### config.mk
export PLATFORM = asap7
export DESIGN_NAME = mesm6_alu_arb
export DESIGN_NICKNAME = d
export VERILOG_FILES = /design/src/rtl/mesm6_alu_arb.sv
export SDC_FILE = /design/constraint.sdc
export NUM_CORES = 1
export LEC_CHECK = 0
export ABC_AREA = 1
export BUFFER_PORTS_ARGS = -buffer_cell BUFx2_ASAP7_75t_R
export CORE_AREA = 1 1 17.3 17.5
export CORNER = BC
export DETAILED_ROUTE_END_ITERATION = 7
export DIE_AREA = 0 0 18.3 18.5
export PLACE_DENSITY = 0.81
export SYNTH_ARGS = -nofsm -noshare
export SYNTH_HDL_FRONTEND = slang
export SYNTH_SLANG_ARGS = --single-unit
### constraint.sdc
# times in ps, capacitances in fF
create_clock -name clk -period 280 [get_ports clk]
set_input_delay 42 -clock clk [delete_from_list [all_inputs] [get_ports clk]]
set_output_delay 42 -clock clk [all_outputs]
set_load 10 [all_outputs]
### src/rtl/mesm6_alu_arb.sv
// mesm6_alu_arb
//   Shares one mesm6_alu between two requesters. Port 0 is the fetch/address
//   unit and port 1 is the execute unit. One operation is in flight at a time.
//   Ports are served round-robin. The ALU is driven until alu_done, and the
//   registered result goes back to the granting port. A watchdog turns a
//   missing alu_done into an error response.
//
// Ports
//   clk, reset                  clock, synchronous active-high reset
//   req_valid0/1, req_ready0/1  request handshake, per port
//   req_a0/1, req_b0/1, req_op0/1  operands and opcode, per port
//   resp_valid0/1, resp_ready0/1   response handshake, per port
//   resp_data, resp_err         shared registered result / watchdog flag
//   alu_a, alu_b, alu_op        to the ALU
//   alu_r, alu_done             from the ALU
//   busy                        operation in flight (state != IDLE)
//   state_dbg                   current FSM state (0 IDLE, 1 BUSY, 2 RESP)
//
// Handshake: a transfer happens on a rising edge where valid and ready are
// both high. req_ready is combinational and is only offered in IDLE, to the
// arbitration winner. resp_valid is high only in RESP, for the granted port.
// resp_data/resp_err stay stable until that port's resp_ready is seen.

`ifndef ALU_OP_WIDTH
`define ALU_OP_WIDTH 4
`endif
`ifndef ALU_NOP
`define ALU_NOP 0
`endif

module mesm6_alu_arb #(
  parameter int DW      = 48,
  parameter int OPW     = `ALU_OP_WIDTH,
  parameter int TIMEOUT = 16
) (
  input  logic           clk,
  input  logic           reset,
  input  logic           req_valid0,
  input  logic           req_valid1,
  output logic           req_ready0,
  output logic           req_ready1,
  input  logic [DW-1:0]  req_a0,
  input  logic [DW-1:0]  req_a1,
  input  logic [DW-1:0]  req_b0,
  input  logic [DW-1:0]  req_b1,
  input  logic [OPW-1:0] req_op0,
  input  logic [OPW-1:0] req_op1,
  output logic           resp_valid0,
  output logic           resp_valid1,
  input  logic           resp_ready0,
  input  logic           resp_ready1,
  output logic [DW-1:0]  resp_data,
  output logic           resp_err,
  output logic [DW-1:0]  alu_a,
  output logic [DW-1:0]  alu_b,
  output logic [OPW-1:0] alu_op,
  input  logic [DW-1:0]  alu_r,
  input  logic           alu_done,
  output logic           busy,
  output logic [1:0]     state_dbg
);

  typedef enum logic [1:0] {
    S_IDLE = 2'd0,
    S_BUSY = 2'd1,
    S_RESP = 2'd2
  } state_t;

  // A zero-width counter is illegal, so a disabled watchdog still keeps one bit.
  localparam int CW = (TIMEOUT == 0) ? 1 : $clog2(TIMEOUT + 1);
  localparam logic [CW-1:0] WAIT_LAST = CW'(TIMEOUT - 1);
  localparam logic [CW-1:0] WAIT_MAX  = {CW{1'b1}};
  localparam logic [OPW-1:0] OP_NOP   = OPW'(`ALU_NOP);

  state_t         state, next_state;
  logic           last_grant;
  logic [CW-1:0]  wait_cnt;
  logic [DW-1:0]  a_q, b_q;
  logic [OPW-1:0] op_q;

  logic           any_req;
  logic           winner;
  logic           accept;
  logic           timeout_hit;
  logic           resp_take;

  // The port that was not served last wins a tie. Otherwise the only valid
  // port wins.
  always_comb begin
    any_req = req_valid0 | req_valid1;
    if (req_valid0 && req_valid1) begin
      winner = ~last_grant;
    end else begin
      winner = req_valid1;
    end
  end

  assign timeout_hit = (TIMEOUT != 0) && (wait_cnt == WAIT_LAST);
  assign resp_take   = last_grant ? resp_ready1 : resp_ready0;

  // Next-state and handshake outputs. Reset gates the handshakes, so nothing
  // looks accepted or offered during a reset cycle.
  always_comb begin
    next_state  = state;
    req_ready0  = 1'b0;
    req_ready1  = 1'b0;
    resp_valid0 = 1'b0;
    resp_valid1 = 1'b0;
    accept      = 1'b0;
    unique case (state)
      S_IDLE: begin
        if (any_req && !reset) begin
          accept     = 1'b1;
          req_ready0 = ~winner;
          req_ready1 = winner;
          next_state = S_BUSY;
        end
      end
      S_BUSY: begin
        if (alu_done || timeout_hit) begin
          next_state = S_RESP;
        end
      end
      S_RESP: begin
        resp_valid0 = ~last_grant & ~reset;
        resp_valid1 = last_grant & ~reset;
        if (resp_take) begin
          next_state = S_IDLE;
        end
      end
      default: next_state = S_IDLE;
    endcase
  end

  always_ff @(posedge clk) begin
    if (reset) begin
      state      <= S_IDLE;
      last_grant <= 1'b1;
      wait_cnt   <= '0;
      a_q        <= '0;
      b_q        <= '0;
      op_q       <= '0;
      resp_data  <= '0;
      resp_err   <= 1'b0;
    end else begin
      state <= next_state;
      if (accept) begin
        last_grant <= winner;
        wait_cnt   <= '0;
        a_q        <= winner ? req_a1 : req_a0;
        b_q        <= winner ? req_b1 : req_b0;
        op_q       <= winner ? req_op1 : req_op0;
      end
      if (state == S_BUSY) begin
        // alu_done takes priority over the watchdog in the same cycle.
        if (alu_done) begin
          resp_data <= alu_r;
          resp_err  <= 1'b0;
        end else if (timeout_hit) begin
          resp_data <= '0;
          resp_err  <= 1'b1;
        end else if (wait_cnt != WAIT_MAX) begin
          // With the watchdog off, the counter saturates instead of wrapping.
          wait_cnt <= wait_cnt + CW'(1);
        end
      end
    end
  end

  // The operands stay on the latched values at all times. The opcode is live
  // only in BUSY, so the ALU sees a NOP whenever it is not in use.
  assign alu_a     = a_q;
  assign alu_b     = b_q;
  assign alu_op    = (state == S_BUSY) ? op_q : OP_NOP;
  assign busy      = (state != S_IDLE);
  assign state_dbg = state;

endmodule

* After elaboration in Yosys (flattened, before gate mapping)
Cells that the tools add are included.
W data, S select, Z words.
** Storage, ports and cells
- Register bits after elaboration :: 157
- Bits in latches :: 0
- Bits in writable memories :: 0
- ROM bits :: 0
- Logic and storage cells :: 58
- Memories :: 0
** Operators by class
- Add/subtract/negate cells :: 1
- Multiply operators :: 0
- Divide/modulo/power cells :: 0
- Order comparisons :: 0
- Eq/ne operators :: 7
- Shift operators :: 0
- Mux-type cells :: 27
- Bitwise operators :: 6
- Reduce and logical (&&, ||, !) cells :: 9
** Operators by type and width (count)
- $mux W48 :: 4
- $mux W5 :: 5
- $mux W1 :: 12
- $mux W4 :: 2
- $mux W2 :: 3
- $ne A2 B2 Y1 const B :: 3
- $pmux W2 S3 :: 1
- $add A5 B1 Y5 const B :: 1
- $eq A5 B4 Y1 const B :: 1
- $ne A5 B5 Y1 const B :: 1
- $reduce_bool A2 Y1 :: 2
- $not A1 Y1 :: 3
- $reduce_and A3 Y1 :: 1
- $and A1 B1 Y1 :: 2
- $eq A2 B1 Y1 const B :: 1
- $eq A2 B2 Y1 const B :: 1
- $logic_and A1 B1 Y1 :: 2
- $logic_not A2 Y1 :: 1
- $reduce_and A2 Y1 :: 1
- $logic_not A1 Y1 :: 1
- $logic_or A1 B1 Y1 :: 1
- $or A1 B1 Y1 :: 1

* Logic depth before layout (Yosys ltp)
Gate-level depths: netlist of the first run.
- Depth after elaboration :: 9
- Gate-level depth with buffers :: 10
- Gate-level depth less buffers :: 6

* Worst setup path after synthesis of the first run
OpenSTA, ideal clock, no wires.
- Path kind :: reg-to-output
- Start :: reg state[0] (netlist: state_dbg[0])
- End :: out req_ready0
- Arrival time :: 177.3 ps
- Path slack :: 60.7 ps
- Stages on the path, launching flop included :: 6
- Path through :: DFFHQNx1 -> NAND2x2 -> NOR2x1 -> BUFx6f -> BUFx2 -> AND2x2
** Between the ends
- Cells in the longest elaborated chain, start to end :: 2
** Ends and longest elaborated chain
- start, declared :: line 75 : state_t state, next_state;
- start signal, assigned :: line 146 : state <= next_state;
- $logic_not A2 Y1 :: line 110 : unique case (state)
- $mux W1 :: line 110
- end, declared :: line 40 : output logic req_ready0,
Every way passes these cells.

* Worst setup path after layout of the first run
- Start :: reg last_grant
- End :: reg a_q[6] (netlist: alu_a[6])
** Between the ends
- Cells in the longest elaborated chain, start to end :: 3
** Ends and longest elaborated chain
- start, declared :: line 76 : logic last_grant;
- start signal, assigned :: line 148 : last_grant <= winner;
- $not A1 Y1 :: line 92 : winner = ~last_grant;
- $mux W1 :: line 91 : if (req_valid0 && req_valid1) begin
- $mux W48 :: line 150 : a_q <= winner ? req_a1 : req_a0;
- end signal, assigned :: line 150
- end, declared :: line 78 : logic [DW-1:0] a_q, b_q;
Every way passes these cells.
A chain may end at the register's enable or synchronous reset.

==> flow_summary_export.csv, run 1 <==
group,metric,value,unit
sta,period_share,104,%
place,hpwl,2480,um
yosys,synth_comb_area_leader,"compound AO/OA/AOI/OAI gates",
detailed_routing,top_layer_used,"M5",
hold_path,hold_class,"in2reg",
floorplanning,die_h,18.5,um
yosys,synth_nets,1360,
sta,setup_viol,38,
place,place_congestion,0.578,
power_and_ir_drop,p_leak,110,nW
global_routing,grt_max_degree,101,
cts,cts_root_buf,"BUFx4",
setup_path,start_kind,"register",
yosys,ys_seq_area_share,35.1,%
cts,numCtsBuffers,17,
setup_path,r2r_cells,6,
floorplanning,io_pins,411,
setup_path,arrival,341,ps
power_and_ir_drop,ir_worst_vdd,6.59,mV
global_routing,track_usage,11.8,%
run,maxCapViolCount,0,
cts,cts_tree,"done",
setup_path,crit_fanout,100,
finish,layout_common_cells,"467 x BUFx2, 158 x INVx1, 157 x DFFHQNx1, 154 x NAND2x1",
yosys,synth-adder-area-share,0,%
floorplanning,rows,60,
yosys,yosysWarnings,1,
global_routing,grt_pass1_vias,10534,
yosys,syn_inst,1105,
cts,numClockSinks,157,
finish,antenna_cells,0,
detailed_routing,num_vias,10896,
detailed_routing,drc,0,
yosys,syn_area,131,um2
yosys,synthDistinctLibCells,20,
finish,nets,1786,
sta,hold_viol,0,
setup_path,worstSetupPathType,"reg2reg",
sta,period_needed,293,ps
power_and_ir_drop,total_power,2.54,mW
sta,slew_violations,30,
setup_path,critPathRequiredTime,328,ps
cts,cts.repair.resized,0,
power_and_ir_drop,cellPowerDensity,14800,nW/um2
setup_path,r2r_start,"last_grant",
detailed_routing,route.layer.m2.wl,1110,um
detailed_routing,wl_per_cell,2.00,um
setup_path,reg2reg_slack,-13,ps
hold_path,hold_start,"req_b1[14]",
sta,slew_headroom,-5.72,%
cts,clk_path_buf_depth,2,
status,status,"finished with violations",
yosys,synth_area_per_cell,0.118,um2
yosys,yosys.area_share.simple,25.9,%
hold_path,holdPathEnd,"alu_b[14]",
finish,layout-drive-gt1-share,41.9,%
status,violations,"slew limit, setup timing",
detailed_routing,drtIter0Drc,199,
floorplanning,initial_core_util,49.6,%
detailed_routing,dr.pass1.iters,4,
detailed_routing,postRouteAntennaNets,0,
floorplanning,fp.dieW,18.3,um
cts,clkLatencyLatePin,63,ps
finish,final_common_cell,"BUFx2",
yosys,synth_xor_area_share,0,%
finish,n_fill_cell,1354,
yosys,synth_compound_area_share,27.9,%
setup_path,crit_path_end_kind,"register",
place,port_buffers,410,
sta,fmax,3420,MHz
sta,finalWorstSetupSlack,-12.5,ps
sta,rsz0062_at_grt,"no",
floorplanning,core,263,um2
cts,clk_pin_slew,19,ps
floorplanning,dieArea,339,um2
sta,finalSetupTns,-285,ps
detailed_routing,drt_wl_total,3320,um
detailed_routing,viasPerCell,6.55,
global_routing,grt_first_pass_wirelength,5210,um
sta,fin_skew,3.94,ps
global_routing,gr-total-overflow,0,
sta,tightest_slew,338,ps
detailed_routing,dr_wl_m4,466,um
sta,whs,2.29,ps
detailed_routing,wl_m3,1470,um
finish,area_delta_synth_final,31.4,%
hold_path,worstHoldPathCells,4,
setup_path,r2r-end,"alu_a[6]",
yosys,ys_ff_latch,157,
cts,cts.htree.levels,4,
==> cell type report <==
cell class | count | area (um2) | area share (%)
sequential | 157 | 45.8 | 26.7
clock buffer | 18 | 3.81 | 2.22
timing repair buffer | 495 | 37.4 | 21.8
clock inverter | 14 | 3.28 | 1.91
inverter | 163 | 7.26 | 4.23
tap | 120 | 3.50 | 2.04
multi-input combinational | 697 | 70.5 | 41.1
==> metrics by stage <==
step	utilization, %	setup slack [ps]	cells	area [um2]
floorplan	-	60.7	1105	131
global placement	60.8	36.8	1573	160
detailed placement	60.8	33.7	1573	160
CTS	65.1	5.48	1663	171
global route	65.1	1.57	1664	171
finish	65.1	-12.5	1664	171
==> Yosys cell counts <==
library cell / instances / area [um2]
AND3x1: 109 / 9.54
BUFx3: 8 / 0.700
NOR2x2: 1 / 0.146
NOR2x1: 9 / 0.787
AO21x1: 6 / 0.525
INVx1: 159 / 6.95
OA21x2: 4 / 0.408
NAND3x1: 2 / 0.321
BUFx2: 70 / 5.10
AOI21x1: 152 / 17.7
BUFx4f: 1 / 0.117
NAND2x1: 155 / 13.6
INVx4: 2 / 0.175
DFFHQNx1: 157 / 45.8
NOR3x1: 1 / 0.160
OAI21x1: 152 / 17.7
AND2x2: 104 / 9.10
NAND2x2: 1 / 0.146
INVx2: 2 / 0.117
BUFx6f: 10 / 1.46
==> critical path: stages (launching register included) <==
cell and delay, ps:
DFFHQNx1 42, INVx1 18, NAND2x2 18, BUFx6f 23, AND3x1 48, OAI21x1 9, AOI21x1 10
==> power by group <==
group          switching (mW)  internal (mW)  total [mW]
Clock                   0.432          0.438       0.870
Combinational           0.470          0.266       0.736
Sequential             0.0149          0.914       0.929
Total                   0.916           1.62        2.54
==> repair_timing <==
action                     4_1_cts  5_1_grt
hold endpoints to repair        49        0
hold buffers                    58        0
setup endpoints to repair        0        1
setup buffers                    0        0
==> layer usage <==
| metal | vias up | GRT usage [%] |
|---|---|---|
| M5 | 0 | 5.91 |
| M1 | 4353 | - |
| M7 | - | 0 |
| M3 | 833 | 21.6 |
| M2 | 5455 | 24.6 |
| M4 | 255 | 6.16 |
| M6 | 0 | 0 |
==> state kept, by name, indices dropped and copies added, names as in the netlist <==
name / flops
alu_b: 48
resp_data: 48
wait_cnt: 5
state_dbg: 2
op_q: 4
resp_err: 1
last_grant: 1
alu_a: 48
==> how the worst max path moves through the flow <==
stage	start	to	depth (start not counted)
floorplan	state_dbg[0]	req_ready0	5
global placement	reset	alu_a[30]	8
detailed placement	reset	alu_a[31]	8
CTS	last_grant	req_ready1	6
global route	state_dbg[1]	req_ready0	4
finish	last_grant	alu_a[6]	6
==> cell families after synthesis <==
kind of cell | Yosys count
simple gates | 382
compound gates | 314
flops | 157
buf+inv | 252
No activity file was read; power rests on OpenSTA's default activity.
==> run 2: changes to the inputs <==
--- a/config.mk
+++ b/config.mk
@@ -7,11 +7,13 @@
 export LEC_CHECK = 0
 export ABC_AREA = 1
 export BUFFER_PORTS_ARGS = -buffer_cell BUFx2_ASAP7_75t_R
-export CORE_AREA = 1 1 17.3 17.5
+export CELL_PAD_IN_SITES_DETAIL_PLACEMENT = 0
+export CELL_PAD_IN_SITES_GLOBAL_PLACEMENT = 1
+export CORE_AREA = 1 1 19.2 19.4
 export CORNER = BC
 export DETAILED_ROUTE_END_ITERATION = 7
-export DIE_AREA = 0 0 18.3 18.5
-export PLACE_DENSITY = 0.81
+export DIE_AREA = 0 0 20.2 20.4
+export PLACE_DENSITY_LB_ADDON = 0.1
 export SYNTH_ARGS = -nofsm -noshare
 export SYNTH_HDL_FRONTEND = slang
 export SYNTH_SLANG_ARGS = --single-unit
==> flow_summary_export.csv, run 2 (same netlist as run 1, synthesis figures left out) <==
group,metric,value,unit
detailed_routing,dr_wl_m4,438,um
cts,clkLatencyLatePin,62,ps
detailed_routing,route.layer.m2.wl,1260,um
finish,layout_common_cells,"461 x BUFx2, 158 x INVx1, 157 x DFFHQNx1, 154 x NAND2x1",
floorplanning,io_pins,411,
detailed_routing,drtIter0Drc,160,
sta,period_share,98.7,%
cts,cts_root_buf,"BUFx4",
cts,numClockSinks,157,
setup_path,crit_fanout,80,
global_routing,grt_first_pass_wirelength,5300,um
setup_path,start_kind,"register",
floorplanning,core,328,um2
finish,layout.cells.non_filler,1670,
cts,clk_path_buf_depth,2,
place,post-place-cells,1581,
global_routing,grt_max_degree,101,
finish,finalCoreUtilization,52.3,%
hold_path,hold_class,"in2reg",
floorplanning,rows,67,
place,hpwl,2560,um
sta,slew_headroom,29.3,%
power_and_ir_drop,p_leak,110,nW
sta,hold_viol,0,
setup_path,slowest_delay,42,ps
setup_path,arrival,324,ps
setup_path,worst-path-stages,7,
detailed_routing,num_vias,10682,
finish,nets,1778,
sta,fmax,3620,MHz
place,placed_cell_area,160,um2
sta,slew_violations,0,
detailed_routing,viasPerCell,6.40,
detailed_routing,dr.pass1.iters,4,
sta,period_needed,276,ps
detailed_routing,drc,0,
cts,cts.htree.levels,4,
setup_path,path_cells,"INVx1, NAND2x2, BUFx6f, BUFx16f, AND3x1, OAI21x1, AOI21x1",
global_routing,grt_pass1_vias,10288,
finish,antenna_cells,0,
finish,final_common_cell,"BUFx2",
setup_path,setup.worst_path.end,"alu_a[1]",
sta,fin_skew,2.85,ps
finish,area_delta_synth_final,31.4,%
detailed_routing,postRouteAntennaNets,0,
setup_path,startpoint,"last_grant",
cts,cts_tree,"done",
floorplanning,fp.dieW,20.2,um
setup_path,worstSetupPathType,"reg2reg",
floorplanning,die_h,20.4,um
setup_path,crit_family,"buffers and inverters",
global_routing,gr-total-overflow,0,
sta,setup_viol,0,
place,place_congestion,0.561,
power_and_ir_drop,total_power,2.62,mW
setup_path,r2r_start,"last_grant",
floorplanning,dieArea,412,um2
run,maxCapViolCount,0,
setup_path,critPathRequiredTime,328,ps
finish,layout-drive-gt1-share,41.6,%
cts,numCtsBuffers,17,
global_routing,track_usage,10.2,%
floorplanning,initial_core_util,39.8,%
finish,finish.instance_area,172,um2
setup_path,r2r_cells,7,
setup_path,slowest_stage,"DFFHQNx1",
setup_path,crit_path_end_kind,"register",
setup_path,reg2reg_slack,4,ps
cts,cts.repair.resized,0,
sta,tightest_slew,226,ps
setup_path,r2r-end,"alu_a[1]",
cts,clk_pin_slew,13,ps
detailed_routing,wl_per_cell,2.10,um
sta,finalSetupTns,0,ps
place,port_buffers,410,
setup_path,cp.buffers_inverters,3,
power_and_ir_drop,ir_worst_vdd,4.78,mV
sta,rsz0062_at_grt,"no",
detailed_routing,wl_m3,1490,um
status,status,"completed",
power_and_ir_drop,cellPowerDensity,15300,nW/um2
detailed_routing,drt_wl_total,3500,um
finish,n_fill_cell,1906,
-- run 2: area by class of cell --
type	count	area, um2	share of cell area [%]
Multi-Input combinational cell	697	70.5	41.1
Sequential cell	157	45.8	26.7
Clock buffer	23	5.35	3.12
Tap cell	134	3.91	2.28
Inverter	163	7.26	4.23
Clock inverter	9	1.78	1.04
Timing Repair Buffer	487	37.0	21.6
-- run 2: per-stage QoR --
step,worst slack (ps),hold slack [ps]
after CTS,1.56,0.0684
after global placement,44.0,40.6
after global routing,5.41,1.04
final,3.68,2.98
after floorplan,60.7,38.9
after detailed placement,41.3,41.0
-- run 2: worst min path at each step --
| stage | startpoint | end | slack (ps) | depth (start not counted) |
|---|---|---|---|---|
| after floorplan | wait_cnt[2] | wait_cnt[2] | 39 | 1 |
| after global placement | wait_cnt[2] | wait_cnt[2] | 41 | 1 |
| after detailed placement | wait_cnt[2] | wait_cnt[2] | 41 | 1 |
| after CTS | reset | resp_data[6] | 0.07 | 2 |
| after global routing | reset | resp_data[41] | 1 | 2 |
| final | reset | resp_data[7] | 3 | 2 |
-- run 2: what timing repair did --
| item | 4_1_cts | 5_1_grt |
|---|---|---|
| endpoints found under the hold margin | 49 | 0 |
| setup buffers | 0 | 2 |
| setup endpoints to repair | 0 | 2 |
| hold buffers | 52 | 0 |
-- run 2: power breakdown --
part	internal [mW]	switching (mW)
logic	0.266	0.469
registers	0.915	0.0145
clock network	0.570	0.385
total	1.75	0.868
-- run 2: worst reg2reg max path, stage delays in order (launching register included) --
cell and delay [ps]:
DFFHQNx1 42, INVx1 19, NAND2x2 19, BUFx6f 19, BUFx16f 39, AND3x1 101, OAI21x1 10, AOI21x1 12
-- run 2: metal layers --
layer / GRT usage (%) / up-vias / share of wire (%)
M2: 21.4 / 5434 / 36
M7: 0 / - / 0
M4: 5.81 / 265 / 13
M3: 18.2 / 644 / 43
M5: 5.05 / 2 / 8.7
M6: 0 / 0 / 0
M1: - / 4337 / -
